This design was run with a modified .lib file in place of the original IHP SG13G2 PDK's. Gate delays, capacitances and power were changed (see the excerpt below), so these are not the results of the original IHP SG13G2. The PDK's .lef, .gds and wire RC files are unchanged.

--- config.mk ---
export PLATFORM = ihp-sg13g2
export DESIGN_NAME = pipeline_hazard_ctrl
export DESIGN_NICKNAME = d
export VERILOG_FILES = /design/src/rtl/pipeline_hazard_ctrl_pkg.sv /design/src/rtl/pipeline_hazard_ctrl_hazard_detect.sv /design/src/rtl/pipeline_hazard_ctrl.sv
export SDC_FILE = /design/constraint.sdc
export NUM_CORES = 1
export LEC_CHECK = 0
export ABC_CLOCK_PERIOD_IN_PS = 800
export BUFFER_PORTS_ARGS = -buffer_cell sg13g2_buf_2
export CORE_MARGIN = 24
export CORE_UTILIZATION = 33
export CTS_CLUSTER_DIAMETER = 80
export CTS_CLUSTER_SIZE = 5
export DETAILED_ROUTE_END_ITERATION = 8
export GPL_ROUTABILITY_DRIVEN = 0
export LIB_FILES = /design/modified/sg13g2_stdcell_typ_1p20V_25C.lib
export RECOVER_POWER = 50
export SLEW_MARGIN = 10
export SYNTH_ARGS = -nofsm -noshare
export SYNTH_HDL_FRONTEND = slang
export SYNTH_SLANG_ARGS = --single-unit
export TNS_END_PERCENT = 10
--- constraint.sdc ---
create_clock -name clock -period 0.8 [get_ports clock]
set_input_delay 0.08 -clock clock [delete_from_list [all_inputs] [get_ports clock]]
set_output_delay 0.08 -clock clock [all_outputs]
set_load 0.05 [all_outputs]
--- src/rtl/pipeline_hazard_ctrl_pkg.sv ---
// Shared pipeline definitions: control state encoding and datapath widths
// used by the hazard controller and its load-use comparator.
package pipeline_hazard_ctrl_pkg;

  localparam int unsigned REG_W = 5;
  localparam int unsigned CNT_W = 16;

  typedef enum logic [1:0] {
    RUN      = 2'd0,
    MEM_WAIT = 2'd1,
    FLUSH    = 2'd2
  } state_e;

endpackage

--- src/rtl/pipeline_hazard_ctrl_hazard_detect.sv ---
// Load-use comparator: flags an ID source that depends on a load still in EX.
// Register zero is hardwired and can never create a dependency.
module hazard_detect
  import pipeline_hazard_ctrl_pkg::*;
(
  input  logic [REG_W-1:0] id_rs1,
  input  logic [REG_W-1:0] id_rs2,
  input  logic             id_uses_rs1,
  input  logic             id_uses_rs2,
  input  logic             ex_is_load,
  input  logic [REG_W-1:0] ex_rd,
  output logic             load_use
);

  logic rs1_hit;
  logic rs2_hit;

  always_comb begin
    rs1_hit  = id_uses_rs1 && (id_rs1 == ex_rd);
    rs2_hit  = id_uses_rs2 && (id_rs2 == ex_rd);
    load_use = ex_is_load && (ex_rd != '0) && (rs1_hit || rs2_hit);
  end

endmodule

--- src/rtl/pipeline_hazard_ctrl.sv ---
// Pipeline hazard controller: resolves branch flushes, data-memory waits and
// load-use stalls (in that priority) and counts cycles where the PC is held.
module pipeline_hazard_ctrl
  import pipeline_hazard_ctrl_pkg::*;
(
  input  logic             clock,
  input  logic             nreset,
  input  logic [REG_W-1:0] id_rs1,
  input  logic [REG_W-1:0] id_rs2,
  input  logic             id_uses_rs1,
  input  logic             id_uses_rs2,
  input  logic             ex_is_load,
  input  logic [REG_W-1:0] ex_rd,
  input  logic             branch_taken,
  input  logic             mem_req,
  input  logic             mem_ready,
  output logic             pc_en,
  output logic             if_id_stall,
  output logic             if_id_flush,
  output logic             id_ex_bubble,
  output logic             take_branch_addr,
  output logic [CNT_W-1:0] stall_cycles
);

  state_e             state_q, state_d;
  logic               branch_pending_q, branch_pending_d;
  logic [CNT_W-1:0]   stall_cycles_q;
  logic               load_use;

  hazard_detect u_hazard_detect (
    .id_rs1      (id_rs1),
    .id_rs2      (id_rs2),
    .id_uses_rs1 (id_uses_rs1),
    .id_uses_rs2 (id_uses_rs2),
    .ex_is_load  (ex_is_load),
    .ex_rd       (ex_rd),
    .load_use    (load_use)
  );

  always_ff @(posedge clock or negedge nreset) begin
    if (!nreset) begin
      state_q          <= RUN;
      branch_pending_q <= 1'b0;
    end else begin
      state_q          <= state_d;
      branch_pending_q <= branch_pending_d;
    end
  end

  always_comb begin
    state_d          = state_q;
    branch_pending_d = branch_pending_q;
    pc_en            = 1'b1;
    if_id_stall      = 1'b0;
    if_id_flush      = 1'b0;
    id_ex_bubble     = 1'b0;
    take_branch_addr = 1'b0;

    unique case (state_q)
      RUN: begin
        if (branch_taken) begin
          take_branch_addr = 1'b1;
          if_id_flush      = 1'b1;
          id_ex_bubble     = 1'b1;
          state_d          = FLUSH;
        end else if (mem_req && !mem_ready) begin
          pc_en       = 1'b0;
          if_id_stall = 1'b1;
          state_d     = MEM_WAIT;
        end else if (load_use) begin
          pc_en        = 1'b0;
          if_id_stall  = 1'b1;
          id_ex_bubble = 1'b1;
        end
      end

      FLUSH: begin
        // A branch seen here comes from the bubble we just inserted: ignore it.
        if_id_flush  = 1'b1;
        id_ex_bubble = 1'b1;
        state_d      = RUN;
      end

      MEM_WAIT: begin
        if (!mem_ready) begin
          pc_en       = 1'b0;
          if_id_stall = 1'b1;
          if (branch_taken) begin
            branch_pending_d = 1'b1;
          end
        end else if (branch_pending_q || branch_taken) begin
          take_branch_addr = 1'b1;
          if_id_flush      = 1'b1;
          id_ex_bubble     = 1'b1;
          branch_pending_d = 1'b0;
          state_d          = FLUSH;
        end else begin
          state_d = RUN;
        end
      end

      default: state_d = RUN;
    endcase

    // Reset forces a safe pipeline: nothing fetched, front end cleared.
    if (!nreset) begin
      pc_en            = 1'b0;
      if_id_stall      = 1'b0;
      if_id_flush      = 1'b1;
      id_ex_bubble     = 1'b1;
      take_branch_addr = 1'b0;
    end
  end

  always_ff @(posedge clock or negedge nreset) begin
    if (!nreset) begin
      stall_cycles_q <= '0;
    end else if (!pc_en && (stall_cycles_q != '1)) begin
      stall_cycles_q <= stall_cycles_q + CNT_W'(1);
    end
  end

  assign stall_cycles = stall_cycles_q;

endmodule

--- ihp-sg13g2_excerpts/config.mk ---
# Excerpt of ihp-sg13g2/config.mk
# A value set with ?= is a default, which the design's own settings replace.
export DONT_USE_CELLS += \
sg13g2_lgcp_1 \
sg13g2_sighold \
sg13g2_slgcp_1 \
sg13g2_dfrbp_2
export CORE_MARGIN ?= 17.5
export PLACE_DENSITY ?= 0.65
export MIN_ROUTING_LAYER    ?= Metal2
export MAX_ROUTING_LAYER    ?= Metal5
--- ihp-sg13g2_excerpts/tech.lef ---
# Excerpt of ihp-sg13g2/lef/sg13g2_tech.lef
LAYER Metal1
  TYPE ROUTING ;
  DIRECTION HORIZONTAL ;
  PITCH 0.42 ;
  WIDTH 0.16 ;
END Metal1
LAYER Metal2
  TYPE ROUTING ;
  DIRECTION VERTICAL ;
  PITCH 0.48 ;
  WIDTH 0.20 ;
END Metal2
LAYER Metal3
  TYPE ROUTING ;
  DIRECTION HORIZONTAL ;
  PITCH 0.42 ;
  WIDTH 0.20 ;
END Metal3
LAYER Metal4
  TYPE ROUTING ;
  DIRECTION VERTICAL ;
  PITCH 0.48 ;
  WIDTH 0.20 ;
END Metal4
LAYER Metal5
  TYPE ROUTING ;
  DIRECTION HORIZONTAL ;
  PITCH 0.42 ;
  WIDTH 0.20 ;
END Metal5
# Excerpt of ihp-sg13g2/lef/sg13g2_stdcell.lef
SITE CoreSite
  CLASS CORE ;
  SIZE 0.48 BY 3.78 ;
END CoreSite
--- ihp-sg13g2_excerpts/setRC.tcl ---
# Excerpt of ihp-sg13g2/setRC.tcl
# Resistance in kohm and capacitance in pF, per um of wire. Final timing uses extracted values instead.
set_layer_rc -layer Metal2 -resistance 2.53519E-03 -capacitance 1.69121E-04
set_layer_rc -layer Metal3 -resistance 1.54329E-03 -capacitance 1.82832E-04
set_layer_rc -layer Metal4 -resistance 6.31424E-04 -capacitance 1.66454E-04
set_layer_rc -layer Metal5 -resistance 6.84051E-04 -capacitance 8.57431E-05
set_wire_rc -signal -resistance 2.07259E-03 -capacitance 1.73072E-04
set_wire_rc -clock -resistance 2.48603E-03 -capacitance 1.44812E-04
--- ihp-sg13g2_excerpts/modified/cells.lib ---
/* Modified .lib (not the original IHP SG13G2 values) */
/* An excerpt, not the whole library; the values are the modified ones that the flow read. Cells:
   for some kinds of gate, the type with the most instances after synthesis (run 1). Some cells of
   the worst setup path after layout (run 1) are included. Some of that path's arcs have their delay
   table, with only the index points near the path's slews and loads. Of an arc's conditions, only
   those that set its delay on the path are kept. Further tables are examples, with their first few
   index points only. Other cells, attributes and tables are omitted. */
/* /design/modified/sg13g2_stdcell_typ_1p20V_25C.lib (modified) */
library (sg13g2_stdcell_typ_1p20V_25C) {
  delay_model : table_lookup;
  capacitive_load_unit (1,pf);
  leakage_power_unit : "1pW";
  time_unit : "1ns";
  voltage_unit : "1V";
  input_threshold_pct_fall : 50;
  input_threshold_pct_rise : 50;
  nom_voltage : 1.2;
  output_threshold_pct_fall : 50;
  output_threshold_pct_rise : 50;
  slew_lower_threshold_pct_fall : 20;
  slew_lower_threshold_pct_rise : 20;
  slew_upper_threshold_pct_fall : 80;
  slew_upper_threshold_pct_rise : 80;
  power_lut_template (POWER_7x7ds1) {
    variable_1 : input_transition_time;
    variable_2 : total_output_net_capacitance;
  }
  lu_table_template (TIMING_DELAY_7x7ds1) {
    variable_1 : input_net_transition;
    variable_2 : total_output_net_capacitance;
  }
  power_lut_template (passive_POWER_7x1ds1) {
    variable_1 : input_transition_time;
  }
  cell (sg13g2_a21oi_1) {
    area : 9.072;
    cell_leakage_power : 169.426;
    pin (Y) {
      direction : "output";
      function : "!((A1*A2)+B1)";
      timing () {
        related_pin : "A1";
        timing_sense : negative_unate;
        timing_type : combinational;
        cell_rise (TIMING_DELAY_7x7ds1) {
          index_1 ("0.0186, 0.0966");
          index_2 ("0.001, 0.0234");
          values ( \
            "0.0286152, 0.109009", \
            "0.0443152, 0.128809" \
          );
        }
      }
    }
    pin (A1) {
      direction : "input";
      capacitance : 0.00328517;
    }
    pin (A2) {
      direction : "input";
      capacitance : 0.00332394;
    }
    pin (B1) {
      direction : "input";
      capacitance : 0.00313734;
    }
  }
  cell (sg13g2_and2_1) {
    area : 9.072;
    cell_leakage_power : 122.473;
    pin (X) {
      direction : "output";
      function : "(A*B)";
      timing () {
        related_pin : "A";
        timing_sense : positive_unate;
        timing_type : combinational;
        cell_rise (TIMING_DELAY_7x7ds1) {
          index_1 ("0.0186, 0.0966");
          index_2 ("0.001, 0.0234");
          values ( \
            "0.0430934, 0.0878033", \
            "0.0640167, 0.109359" \
          );
        }
      }
    }
    pin (A) {
      direction : "input";
      capacitance : 0.00348331;
    }
    pin (B) {
      direction : "input";
      capacitance : 0.00347448;
    }
  }
  cell (sg13g2_buf_4) {
    area : 14.5152;
    cell_leakage_power : 259.763;
    pin (X) {
      direction : "output";
      function : "A";
      timing () {
        related_pin : "A";
        timing_sense : positive_unate;
        timing_type : combinational;
        cell_rise (TIMING_DELAY_7x7ds1) {
          index_1 ("0.0186, 0.0966");
          index_2 ("0.001, 0.0936, 0.156");
          values ( \
            "0.058816, 0.121572, 0.15811", \
            "0.0934265, 0.157164, 0.193512" \
          );
        }
      }
    }
    pin (A) {
      direction : "input";
      capacitance : 0.00459067;
    }
  }
  cell (sg13g2_dfrbpq_1) {
    area : 48.9888;
    cell_leakage_power : 357.361;
    pin (Q) {
      direction : "output";
      function : "IQ";
    }
    pin (CLK) {
      direction : "input";
      capacitance : 0.00376676;
      internal_power () {
        rise_power (passive_POWER_7x1ds1) {
          index_1 ("0.0186, 0.0966, 0.174");
          values ( \
            "0.0108259, 0.0104473, 0.0104732" \
          );
        }
      }
    }
    pin (D) {
      direction : "input";
      capacitance : 0.00193068;
    }
    pin (RESET_B) {
      direction : "input";
      capacitance : 0.00691786;
    }
    ff (IQ,IQN) {
      clear : "RESET_B'";
      clocked_on : "CLK";
      next_state : "D";
    }
  }
  cell (sg13g2_dfrbpq_2) {
    area : 50.8032;
    pin (Q) {
      direction : "output";
      function : "IQ";
      timing () {
        related_pin : "CLK";
        timing_sense : non_unate;
        timing_type : rising_edge;
        cell_rise (TIMING_DELAY_7x7ds1) {
          index_1 ("0.0186, 0.0966, 0.174");
          index_2 ("0.001, 0.0468");
          values ( \
            "0.107187, 0.153117", \
            "0.131218, 0.177142", \
            "0.147658, 0.193572" \
          );
        }
      }
    }
    pin (CLK) {
      direction : "input";
      capacitance : 0.00377952;
    }
    pin (D) {
      direction : "input";
      capacitance : 0.00193566;
    }
    pin (RESET_B) {
      direction : "input";
      capacitance : 0.00697778;
    }
    ff (IQ,IQN) {
      clear : "RESET_B'";
      clocked_on : "CLK";
      next_state : "D";
    }
  }
  cell (sg13g2_inv_1) {
    area : 5.4432;
    cell_leakage_power : 45.3623;
    pin (Y) {
      direction : "output";
      function : "!(A)";
    }
    pin (A) {
      direction : "input";
      capacitance : 0.00349829;
    }
  }
  cell (sg13g2_inv_2) {
    area : 7.2576;
    pin (Y) {
      direction : "output";
      function : "!(A)";
      timing () {
        related_pin : "A";
        timing_sense : negative_unate;
        timing_type : combinational;
        cell_fall (TIMING_DELAY_7x7ds1) {
          index_1 ("0.0186, 0.0966");
          index_2 ("0.001, 0.0468");
          values ( \
            "0.0119389, 0.0494502", \
            "0.0236105, 0.0809018" \
          );
        }
      }
    }
    pin (A) {
      direction : "input";
      capacitance : 0.00692335;
    }
  }
  cell (sg13g2_mux2_1) {
    area : 18.144;
    cell_leakage_power : 362.118;
    pin (X) {
      direction : "output";
      function : "(!S*A0)+(S*A1)";
      timing () {
        related_pin : "S";
        timing_sense : negative_unate;
        timing_type : combinational;
        when : "(A0 * !A1)";
        cell_fall (TIMING_DELAY_7x7ds1) {
          index_1 ("0.0186, 0.0966");
          index_2 ("0.001, 0.0234");
          values ( \
            "0.127518, 0.188309", \
            "0.158233, 0.218957" \
          );
        }
      }
    }
    pin (A0) {
      direction : "input";
      capacitance : 0.00336447;
    }
    pin (A1) {
      direction : "input";
      capacitance : 0.00349038;
    }
    pin (S) {
      direction : "input";
      capacitance : 0.00611088;
    }
  }
  cell (sg13g2_nand2b_1) {
    area : 9.072;
    pin (Y) {
      direction : "output";
      function : "!(!A_N*B)";
      timing () {
        related_pin : "B";
        timing_sense : negative_unate;
        timing_type : combinational;
        cell_fall (TIMING_DELAY_7x7ds1) {
          index_1 ("0.0186, 0.0966");
          index_2 ("0.001, 0.0234");
          values ( \
            "0.0253631, 0.088779", \
            "0.0409833, 0.112537" \
          );
        }
      }
    }
    pin (A_N) {
      direction : "input";
      capacitance : 0.00248882;
    }
    pin (B) {
      direction : "input";
      capacitance : 0.00335816;
    }
  }
  cell (sg13g2_nand4_1) {
    area : 10.8864;
    cell_leakage_power : 102.56;
    pin (Y) {
      direction : "output";
      function : "!(A*B*C*D)";
      internal_power () {
        related_pin : "D";
        rise_power (POWER_7x7ds1) {
          index_1 ("0.0186, 0.0966, 0.174");
          index_2 ("0.001, 0.0234");
          values ( \
            "0.00332278, 0.00326941", \
            "0.00303492, 0.00315097", \
            "0.00306714, 0.00307173" \
          );
        }
      }
    }
    pin (A) {
      direction : "input";
      capacitance : 0.00318684;
    }
    pin (B) {
      direction : "input";
      capacitance : 0.00334148;
    }
    pin (C) {
      direction : "input";
      capacitance : 0.00336227;
    }
    pin (D) {
      direction : "input";
      capacitance : 0.00332927;
    }
  }
  cell (sg13g2_nor2_2) {
    area : 10.8864;
    pin (Y) {
      direction : "output";
      function : "!(A+B)";
      timing () {
        related_pin : "B";
        timing_sense : negative_unate;
        timing_type : combinational;
        cell_rise (TIMING_DELAY_7x7ds1) {
          index_1 ("0.0186, 0.0966");
          index_2 ("0.001, 0.0234, 0.039");
          values ( \
            "0.021432, 0.0685289, 0.100033", \
            "0.0355936, 0.091937, 0.124148" \
          );
        }
      }
    }
    pin (A) {
      direction : "input";
      capacitance : 0.00620955;
    }
    pin (B) {
      direction : "input";
      capacitance : 0.00599662;
    }
  }
  cell (sg13g2_nor2b_1) {
    area : 9.072;
    cell_leakage_power : 123.745;
    pin (Y) {
      direction : "output";
      function : "!(A+!B_N)";
    }
    pin (A) {
      direction : "input";
      capacitance : 0.00312812;
    }
    pin (B_N) {
      direction : "input";
      capacitance : 0.00242455;
    }
  }
  cell (sg13g2_o21ai_1) {
    area : 9.072;
    cell_leakage_power : 131.706;
    pin (Y) {
      direction : "output";
      function : "!((A1+A2)*B1)";
      timing () {
        related_pin : "A2";
        timing_sense : negative_unate;
        timing_type : combinational;
        cell_rise (TIMING_DELAY_7x7ds1) {
          index_1 ("0.0186, 0.0966");
          index_2 ("0.001, 0.0234, 0.039");
          values ( \
            "0.0438629, 0.162273, 0.242802", \
            "0.065923, 0.188994, 0.269787" \
          );
        }
      }
    }
    pin (A1) {
      direction : "input";
      capacitance : 0.00364127;
    }
    pin (A2) {
      direction : "input";
      capacitance : 0.00360785;
    }
    pin (B1) {
      direction : "input";
      capacitance : 0.0034664;
    }
  }
  cell (sg13g2_or2_1) {
    area : 9.072;
    cell_leakage_power : 117.193;
    pin (X) {
      direction : "output";
      function : "(A+B)";
      timing () {
        related_pin : "A";
        timing_sense : positive_unate;
        timing_type : combinational;
        cell_rise (TIMING_DELAY_7x7ds1) {
          index_1 ("0.0186, 0.0966");
          index_2 ("0.001, 0.0234, 0.039");
          values ( \
            "0.03382, 0.0734046, 0.0994644", \
            "0.0561182, 0.0960168, 0.122108" \
          );
        }
      }
    }
    pin (A) {
      direction : "input";
      capacitance : 0.00266625;
    }
    pin (B) {
      direction : "input";
      capacitance : 0.00248089;
    }
  }
  cell (sg13g2_xnor2_1) {
    area : 14.5152;
    cell_leakage_power : 175.29;
    pin (Y) {
      direction : "output";
      function : "!(A^B)";
      timing () {
        related_pin : "A";
        timing_sense : non_unate;
        timing_type : combinational;
        cell_rise (TIMING_DELAY_7x7ds1) {
          index_1 ("0.0186, 0.0966");
          index_2 ("0.001, 0.0234, 0.039");
          values ( \
            "0.0478686, 0.164045, 0.243185", \
            "0.0721053, 0.192353, 0.271814" \
          );
        }
      }
      internal_power () {
        related_pin : "B";
        rise_power (POWER_7x7ds1) {
          index_1 ("0.0186, 0.0966");
          index_2 ("0.001, 0.0234");
          values ( \
            "0.00779557, 0.00776317", \
            "0.00746512, 0.00761962" \
          );
        }
      }
    }
    pin (A) {
      direction : "input";
      capacitance : 0.00618397;
    }
    pin (B) {
      direction : "input";
      capacitance : 0.00559714;
    }
  }
}
Results with the modified .lib:
# Cells and area after synthesis (run 1), for the excerpt's cell types

Instances and area:

| cell type                     | number | total area (sq um) |
|---|---|---|
| dfrbpq_1                      | 19     | 930.8 |
| xnor2_1                       | 15     | 217.7 |
| nand4_1                       | 8      | 87.1 |
| and2_1                        | 8      | 72.6 |
| nor2b_1                       | 5      | 45.4 |
| o21ai_1                       | 5      | 45.4 |
| a21oi_1                       | 4      | 36.3 |
| inv_1                         | 4      | 21.8 |
| nand2b_1                      | 3      | 27.2 |
| mux2_1                        | 2      | 36.3 |
| buf_4                         | 2      | 29.0 |
| or2_1                         | 2      | 18.1 |
| types not in the excerpt (15) | 35     | 433.6 |
| all cells                     | 112    | 2001.2 |

# Worst setup path after layout (run 1), arc by arc

With extracted wires. A load is pins plus wire; the timer also models wire resistance, so a delay can differ from the table's value at that load.

Path type: reg-to-output
Clock arrival at the launching flip-flop: 0.1594 ns

Arcs:

| cell type | arc    | edges      | input wire delay (ns) | input transition (ns) | fanout | load capacitance (pF) | arc delay (ns) | arrival at the output (ns) |
|---|---|---|---|---|---|---|---|---|
| dfrbpq_2  | CLK->Q | rise->rise | 0.0000                | 0.0380                | 2      | 0.0155                | 0.1276         | 0.2870 |
| mux2_1    | S->X   | rise->fall | 0.0003                | 0.0285                | 1      | 0.0073                | 0.1485         | 0.4358 |
| nor2_2    | B->Y   | fall->rise | 0.0001                | 0.0421                | 2      | 0.0096                | 0.0447         | 0.4805 |
| nand2b_1  | B->Y   | rise->fall | 0.0001                | 0.0407                | 1      | 0.0042                | 0.0393         | 0.5199 |
| o21ai_1   | A2->Y  | fall->rise | 0.0000                | 0.0269                | 1      | 0.0057                | 0.0712         | 0.5911 |
| buf_4     | A->X   | rise->rise | 0.0000                | 0.0679                | 6      | 0.0481                | 0.1126         | 0.7037 |
| inv_2     | A->Y   | rise->fall | 0.0004                | 0.0528                | 1      | 0.0136                | 0.0296         | 0.7337 |
| buf_8     | A->X   | fall->fall | 0.0002                | 0.0219                | 1      | 0.0543                | 0.0686         | 0.8026 |

Arrival time: 0.8037 ns
Required time: 0.7200 ns
Path slack: -0.0837 ns

Results with the modified .lib:
==> results of run 1 <==
==> registers in the layout, indices dropped and copies added (netlist names) <==
name	flops
branch_pending_q	1
state_q	2
stall_cycles	16
==> worst max path at each step <==
stage / end / slack, ns
final: pc_en / -0.08
after detailed placement: stall_cycles[3] / -0.12
after global routing: pc_en / -0.13
after floorplan: stall_cycles[12] / -0.11
after global placement: stall_cycles[6] / -0.1
after CTS: stall_cycles[12] / -0.07
==> logic make-up (layout without fill, tap and decap cells) <==
kind of cell | Yosys count | after routing
multiplexers | 2 | 2
flip-flops | 19 | 19
AO/OA/AOI/OAI | 10 | 10
AND/OR/NAND/NOR | 51 | 51
buffers and inverters | 7 | 89
XOR/XNOR | 23 | 23
==> worst max-delay path, stage by stage, from the launching register on <==
cell      delay (ns)
dfrbpq_2        0.13
mux2_1          0.15
nor2_2          0.04
nand2b_1        0.04
o21ai_1         0.07
buf_4           0.11
inv_2           0.03
buf_8           0.07
==> metal layers <==
| metal | global-route usage, % | vias to the layer above | share of wire [%] |
|---|---|---|---|
| Metal1 | - | 573 | - |
| Metal2 | 9.58 | 451 | 50 |
| Metal3 | 7.06 | 21 | 49 |
| Metal4 | 0 | 0 | 1.5 |
| Metal5 | 0 | - | 0 |
==> cell type report <==
class                      instances  area, um2
fill                             333       2800
multi-input combinational         86       1000
sequential                        19        942
timing repair buffer              77        726
clock buffer                       7       87.1
inverter                           4       23.6
clock inverter                     1       5.44
==> cell usage after synthesis <==
cell type	number	share of area, %
and4_2	1	0.82
xnor2_1	15	11
or2_1	2	0.91
nand2_1	3	1.1
nor4_2	2	2.2
and4_1	2	1.5
xor2_1	8	5.8
and3_1	2	1.3
a21oi_1	4	1.8
o21ai_1	5	2.3
dfrbpq_1	19	47
nor4_1	1	0.54
buf_8	1	1.2
inv_1	4	1.1
nand2b_1	3	1.4
nor2b_1	5	2.3
nand4_1	8	4.4
nand3b_1	1	0.63
and3_2	1	0.63
nor3_1	1	0.45
nor2_1	2	0.73
and2_1	8	3.6
mux2_1	2	1.8
nand3_1	8	3.6
a22oi_1	1	0.54
or4_1	1	0.73
buf_4	2	1.5
==> through the flow <==
| step | setup TNS (ns) | cell area (um2) | cells |
|---|---|---|---|
| after floorplan | -1.16 | 2010 | 112 |
| after global placement | -1.13 | 2600 | 184 |
| after detailed placement | -1.50 | 2600 | 184 |
| after CTS | -0.648 | 2770 | 194 |
| after global routing | -1.76 | 2790 | 194 |
| final | -0.723 | 2790 | 194 |
==> power by group <==
group	switching, W	total [W]	internal (W)
Sequential	0.0000788	0.00163	0.00155
Combinational	0.000604	0.00100	0.000399
Clock	0.000256	0.000553	0.000297
==> what timing repair did <==
item	in CTS	in global routing
resized for setup	12	3
setup buffers	2	0
endpoints found under the setup margin	20	21
pin swaps	6	2
==> impl_metrics.json, run 1 <==
{
  "critPathLaunch": "state_q[0]",
  "hold_violations": 0,
  "grt_pass1_vias": 1137,
  "place.detailed.hpwl_um": 3820,
  "die_w_um": 126,
  "reg2reg_depth": 8,
  "max_freq_mhz": 1130,
  "synth_seq_cells": 19,
  "io_buffers": 43,
  "avgViaCountPerCell": 5.39,
  "start_util_pct": 35.8,
  "antenna_cells": 0,
  "synthToLayoutAreaGrowth_pct": 39.3,
  "drt_iter0_drc": 111,
  "grt_pass1_wl_um": 7180,
  "cts.root.buffer_cell": "buf_4",
  "final_util_pct": 49.9,
  "pin_count": 44,
  "tap_cells": 0,
  "seq_area_frac_synth_pct": 46.5,
  "synth_mux_area_share_pct": 1.81,
  "worstHoldPathType": "input pin to asynchronous set/reset pin",
  "final_common_cell": "buf_2",
  "yosys.area_share.simple_pct": 26.7,
  "dieHeight_um": 126,
  "wirelength_um": 4490,
  "drcViolationCount": 0,
  "cellPowerDensity_nw_per_um2": 1140,
  "drive_above_1_share_pct": 32.5,
  "avgSynthCellArea_um2": 17.9,
  "grt_overflow": 0,
  "place_ws_ns": -0.121,
  "arrival_ns": 0.80,
  "numCtsBuffers": 5,
  "final_cell_mix": "36 x buf_2, 34 x buf_1, 15 x xnor2_1",
  "rows": 19,
  "rsz0062_at_grt": "yes",
  "tightest_slew_ns": 0.237,
  "cts_htree_levels": 2,
  "clkLatencyLatePin_ns": 0.16,
  "setup_violations": 18,
  "whs_ns": 0.139,
  "grtUsageTotal_pct": 4.09,
  "finalCritPeriodShare_pct": 110,
  "worst_setup_path_start_kind": "register",
  "layout_setup_ws_ns": -0.0837,
  "avgRoutedWirePerCell_um": 23.1,
  "dr.pass1.iters": 4,
  "routed-wl-metal3_um": 2180,
  "grt_max_degree": 9,
  "power.total_w": 0.00318,
  "outcome": "complete, but fails checks",
  "antenna_found_initial": 0,
  "drtAntennaViolNets": 0,
  "r2r_start": "state_q[0]",
  "clkTransAtPathRegs_ns": 0.04,
  "cts_hold_buf": 0,
  "leakage_nw": 181,
  "wl_metal4_um": 69,
  "synth_comb_area_leader": "simple AND/OR/NAND/NOR gates",
  "synth_compound_area_share_pct": 4.62,
  "core_area_um2": 5580,
  "crit_path_max_fanout": 6,
  "cap_violations": 0,
  "nNetsFinal": 216,
  "slew_violations": 0,
  "numClockSinks": 19,
  "r2r_slack_ns": -0.07,
  "vias": 1045,
  "crit_type": "register to primary output",
  "violations": "negative setup slack",
  "synth_cell_type_count": 27,
  "synthXorXnorAreaFrac_pct": 16.7,
  "die_area_um2": 15800,
  "ir_drop_uv": 4240,
  "cts_tree": "done",
  "drv_fanout": 0,
  "endpoint_kind": "primary output",
  "routedLengthmetal2_um": 2240,
  "reg2reg_to": "stall_cycles[6]",
  "syn_nets": 135,
  "synth_warnings": 1,
  "cts_buffer_depth": 2,
  "fin_skew_ns": 0.00348,
  "relSlewSlack_pct": 90.6,
  "syn-cell-area_um2": 2000,
  "period_needed_ns": 0.884,
  "netlist_instances": 112,
  "worstPathRequired_ns": 0.72
}
Power figures use the tool's default switching activity.
==> inputs of run 2 (changes only) <==
--- a/config.mk
+++ b/config.mk
@@ -14,6 +14,7 @@
 export DETAILED_ROUTE_END_ITERATION = 8
 export GPL_ROUTABILITY_DRIVEN = 0
 export LIB_FILES = /design/modified/sg13g2_stdcell_typ_1p20V_25C.lib
+export MAX_ROUTING_LAYER = Metal4
 export RECOVER_POWER = 50
 export SLEW_MARGIN = 10
 export SYNTH_ARGS = -nofsm -noshare
Results with the modified .lib:
==> run 2 against run 1 <==
The flow still finishes with violations (negative setup slack). First-iteration DRC count shrank 18%. Hold slack worse by 0.00096 ns. Register-to-register slack about the same. Sequential share of layout area unchanged. Core utilization unchanged. Sequential cell count unchanged. Combinational power about the same. Final cell count unchanged. Sequential power hardly changed. Global-route usage grew 1.6 points. Critical path depth is the same.
==> impl_metrics.json, run 2 (synthesized netlist as in run 1, its figures left out) <==
{
  "outcome": "complete, but fails checks",
  "arrival_ns": 0.80,
  "switching_share_pct": 29.4,
  "leakage_nw": 181,
  "slowest_stage": "mux2_1",
  "largest_register_ff_count": 16,
  "p_int_w": 0.00225,
  "cellPowerDensity_nw_per_um2": 1140,
  "final_util_pct": 49.9,
  "fillCellCount": 333,
  "rows": 19,
  "wirelength_um": 4480,
  "numCtsBuffers": 5,
  "cts_htree_levels": 2,
  "slew_violations": 0,
  "clkLatencyLatePin_ns": 0.16,
  "nNetsFinal": 216,
  "die_w_um": 126,
  "rsz0062_at_grt": "yes",
  "combPwrFrac_pct": 31.6,
  "max_freq_mhz": 1130,
  "worstPathRequired_ns": 0.72,
  "avgViaCountPerCell": 5.37,
  "grt_pass1_vias": 1148,
  "synthToLayoutAreaGrowth_pct": 39.3,
  "grt_pass1_wl_um": 7190,
  "crit_path_max_fanout": 6,
  "numClockSinks": 19,
  "fin_skew_ns": 0.00346,
  "relSlewSlack_pct": 90.5,
  "p_clk_share_pct": 17.3,
  "ir_drop_uv": 4250,
  "tns_ns": -0.714,
  "antenna_cells": 0,
  "grtUsageTotal_pct": 5.68,
  "period_needed_ns": 0.883,
  "grt_max_degree": 9,
  "cap_violations": 0,
  "drive_above_1_share_pct": 32.5,
  "avgRoutedWirePerCell_um": 23.1,
  "dr.pass1.iters": 4,
  "wl_metal4_um": 74,
  "crit_type": "register to primary output",
  "setup_violations": 17,
  "path_cells": "mux2_1, nor2_2, nand2b_1, o21ai_1, buf_4, inv_2, buf_8",
  "violations": "negative setup slack",
  "r2r_slack_ns": -0.07,
  "antenna_found_initial": 0,
  "drcViolationCount": 0,
  "tap_cells": 0,
  "core_area_um2": 5580,
  "worst_setup_path_start_kind": "register",
  "endpoint_kind": "primary output",
  "critPathMaxStageDelay_ns": 0.15,
  "drt_iter0_drc": 91,
  "cts_tree": "done",
  "dieHeight_um": 126,
  "io_buffers": 43,
  "grt_overflow": 0,
  "pin_count": 44,
  "drv_fanout": 0,
  "worstHoldPathType": "input pin to register",
  "vias": 1041,
  "clkTransAtPathRegs_ns": 0.04,
  "layout_setup_ws_ns": -0.0828,
  "start_util_pct": 35.8,
  "die_area_um2": 15800,
  "tightest_slew_ns": 0.238,
  "p_switching_w": 0.000935,
  "cts_buffer_depth": 2,
  "place.detailed.hpwl_um": 3820,
  "final_cell_mix": "36 x buf_2, 34 x buf_1, 15 x xnor2_1",
  "drtAntennaViolNets": 0,
  "hold_violations": 0,
  "final_common_cell": "buf_2",
  "power_frac_seq_pct": 51.1,
  "cts.root.buffer_cell": "buf_4",
  "routedLengthmetal2_um": 2220,
  "routed-wl-metal3_um": 2190,
  "finalCritPeriodShare_pct": 110
}
## run 2: cell counts in the layout (fill, tap and decap cells not counted)
No cell type changed its count.
## run 2: metal layers
layer   share of wire (%)  GRT usage [%]
Metal5                  0              -
Metal2                 50           9.58
Metal3                 49           7.06
Metal4                1.7              0
## run 2: worst paths after layout
path,start,to,cells after the start
min,mem_ready,state_q[0],5
max,state_q[0],pc_en,7
min reg2reg,branch_pending_q,branch_pending_q,2
max in group asynchronous,nreset,stall_cycles[13],3
min in group asynchronous,nreset,state_q[1],1
max reg2reg,state_q[0],stall_cycles[6],8
## run 2: what timing repair did
item | 4_1_cts | 5_1_grt
hold buffers | 0 | 0
setup endpoints to repair | 20 | 21
setup buffers | 2 | 0
pin swaps | 6 | 2
resized for setup | 12 | 3
## run 2: through the flow
stage | power [W] | cells | setup WS [ns] | cell area (um2) | hold slack, ns
6_report | 0.00318 | 194 | -0.0828 | 2790 | 0.138
5_1_grt | 0.00334 | 194 | -0.131 | 2790 | 0.148
4_1_cts | 0.00321 | 194 | -0.0691 | 2770 | 0.0903
3_5_place_dp | 0.00263 | 184 | -0.121 | 2600 | 0.176
3_3_place_gp | 0.00261 | 184 | -0.0978 | 2600 | 0.170
2_1_floorplan | 0.00224 | 112 | -0.109 | 2010 | 0.125
## run 2: worst max-delay path, delay by kind of cell (launching register included)
family                 cells  cell delay [ns]
multiplexers               1             0.15
buffers and inverters      3             0.21
AO/OA/AOI/OAI              1             0.07
AND/OR/NAND/NOR            2             0.08
flip-flops                 1             0.13
## run 2: cell type report
class                      count  area, um2  area share, %
multi-input combinational     86       1000           36.0
sequential                    19        942           33.8
timing repair buffer          77        726           26.0
clock buffer                   7       87.1           3.12
inverter                       4       23.6          0.846
clock inverter                 1       5.44          0.195
## run 2: power groups by stage
| stage | logic (W) | clock network (W) | registers (W) |
|---|---|---|---|
| finish | 0.00100 | 0.000550 | 0.00163 |
| floorplan | 0.000289 | 0 | 0.00195 |
| CTS | 0.00102 | 0.000568 | 0.00163 |
| global placement | 0.000978 | 0 | 0.00163 |
| global route | 0.00108 | 0.000609 | 0.00164 |
| detailed placement | 0.000991 | 0 | 0.00164 |
==> inputs of run 3 (changes only) <==
--- a/config.mk
+++ b/config.mk
@@ -16,6 +16,7 @@
 export LIB_FILES = /design/modified/sg13g2_stdcell_typ_1p20V_25C.lib
 export MAX_ROUTING_LAYER = Metal4
 export RECOVER_POWER = 50
+export REMOVE_ABC_BUFFERS = 1
 export SLEW_MARGIN = 10
 export SYNTH_ARGS = -nofsm -noshare
 export SYNTH_HDL_FRONTEND = slang
Results with the modified .lib:
==> run 3 against run 2 <==
Clock skew increased by 0.0014 ns. Sequential cell count unchanged. Via count increased by 1.9%. Wire length increased by 6.2%. Critical path type unchanged. Largest cell class unchanged. Global-route usage increased by 0.34 points. The flow still finishes with violations (negative setup slack). Die area unchanged. Critical path depth increased by 1. Combinational power about the same.
==> impl_metrics.json, run 3 (synthesized netlist as in run 1, its figures left out) <==
{
  "grt_pass1_vias": 1103,
  "die_w_um": 126,
  "crit_top_cell": "buf_2",
  "worst_setup_path_start_kind": "register",
  "slowest_stage": "mux2_1",
  "cts_buffer_depth": 2,
  "nNetsFinal": 216,
  "period_needed_ns": 0.937,
  "whs_ns": 0.0992,
  "ir_drop_uv": 2970,
  "drive_above_1_share_pct": 29.7,
  "tap_cells": 0,
  "drv_fanout": 0,
  "max_freq_mhz": 1070,
  "vias": 1061,
  "dr.pass1.iters": 4,
  "drtAntennaViolNets": 0,
  "worstHoldPathType": "input pin to register",
  "final_cell_mix": "38 x buf_2, 34 x buf_1, 18 x dfrbpq_1",
  "worstPathRequired_ns": 0.72,
  "rsz0062_at_grt": "yes",
  "final_util_pct": 48.8,
  "critPathBufInv": 4,
  "layout_setup_ws_ns": -0.137,
  "core_area_um2": 5580,
  "arrival_ns": 0.86,
  "crit_type": "register to primary output",
  "relSlewSlack_pct": 90.3,
  "path_cells": "mux2_1, nor2_2, nand2b_1, o21ai_1, buf_2, buf_2, inv_2, buf_8",
  "fin_skew_ns": 0.00491,
  "numClockSinks": 19,
  "final_common_cell": "buf_2",
  "tightest_slew_ns": 0.242,
  "slew_violations": 0,
  "wirelength_um": 4750,
  "cellPowerDensity_nw_per_um2": 1150,
  "stdcell_area_um2": 2720,
  "crit_path_max_fanout": 2,
  "synthToLayoutAreaGrowth_pct": 36.1,
  "largest_register_ff_count": 16,
  "antenna_cells": 0,
  "hold_violations": 0,
  "cts.root.buffer_cell": "buf_4",
  "place.detailed.hpwl_um": 4020,
  "outcome": "complete, but fails checks",
  "avgViaCountPerCell": 5.53,
  "cp_top_family": "buffers and inverters",
  "grt_pass1_wl_um": 7420,
  "cap_violations": 0,
  "dieHeight_um": 126,
  "cts_tree": "done",
  "numCtsBuffers": 5,
  "leakage_nw": 182,
  "clkTransAtPathRegs_ns": 0.04,
  "power.total_w": 0.00313,
  "drt_iter0_drc": 32,
  "cts_htree_levels": 2,
  "placed_area_um2": 2610,
  "grt_overflow": 0,
  "violations": "negative setup slack",
  "die_area_um2": 15800,
  "critPathMaxStageDelay_ns": 0.15,
  "start_util_pct": 35.8,
  "io_buffers": 43,
  "clkLatencyLatePin_ns": 0.16,
  "setup_violations": 21,
  "finalCritPeriodShare_pct": 117,
  "avgRoutedWirePerCell_um": 24.8,
  "endpoint_kind": "primary output",
  "drcViolationCount": 0,
  "pin_count": 44,
  "antenna_found_initial": 0,
  "grtUsageTotal_pct": 6.02,
  "rows": 19,
  "grt_max_degree": 9
}
[run 3: power breakdown]
group / internal (W) / switching (W) / total [W]
Clock: 0.000266 / 0.000260 / 0.000526
Combinational: 0.000385 / 0.000618 / 0.00100
Sequential: 0.00153 / 0.0000797 / 0.00161
Total: 0.00218 / 0.000957 / 0.00313
[run 3: final timing paths]
path                                       start          endpoint  slack (ns)  cells after the start
min in group asynchronous                 nreset   stall_cycles[9]        0.27                      2
max in group asynchronous                 nreset   stall_cycles[5]        0.26                      3
worst max-delay path                  state_q[0]             pc_en       -0.14                      8
worst min register to register  branch_pending_q  branch_pending_q        0.18                      2
worst min-delay path                   mem_ready  branch_pending_q         0.1                      3
worst max register to register        state_q[0]   stall_cycles[6]       -0.12                      8
[run 3: metal layers]
metal | wire length [um] | vias up | global-route usage (%) | part of all wire [%]
Metal3 | 2110 | 17 | 6.88 | 44
Metal5 | 0 | - | - | 0
Metal2 | 2590 | 475 | 10.9 | 54
Metal4 | 51 | 0 | 0 | 1.1
Metal1 | - | 569 | - | -
[run 3: what timing repair did]
item / in CTS / in global routing
endpoints found under the setup margin: 21 / 21
pin swaps: 4 / 5
setup buffers: 3 / 0
gates cloned: 0 / 0
gates resized for setup: 10 / 3
hold buffers: 0 / 0
[run 3: stage by stage]
stage | setup TNS [ns] | std cells | setup slack (ns)
2_1_floorplan | -3.93 | 109 | -0.296
3_3_place_gp | -1.02 | 185 | -0.0940
3_5_place_dp | -1.68 | 185 | -0.145
4_1_cts | -1.61 | 193 | -0.149
5_1_grt | -2.85 | 192 | -0.194
6_report | -1.57 | 192 | -0.137
[run 3: worst reg2reg max path, delay by kind of cell, from the launching register on]
kind                   cells  stage delay, ns
XOR/XNOR                   1            0.10
buffers and inverters      2            0.19
multiplexers               1            0.15
AO/OA/AOI/OAI              1            0.08
AND/OR/NAND/NOR            3            0.19
flip-flops                 1            0.13
[run 3: cell type report]
cell class / instances / area [um2]
clock inverter: 1 / 5.44
multi-input combinational: 86 / 1010
sequential: 19 / 933
clock buffer: 5 / 72.6
fill: 343 / 2860
timing repair buffer: 77 / 682
inverter: 4 / 23.6
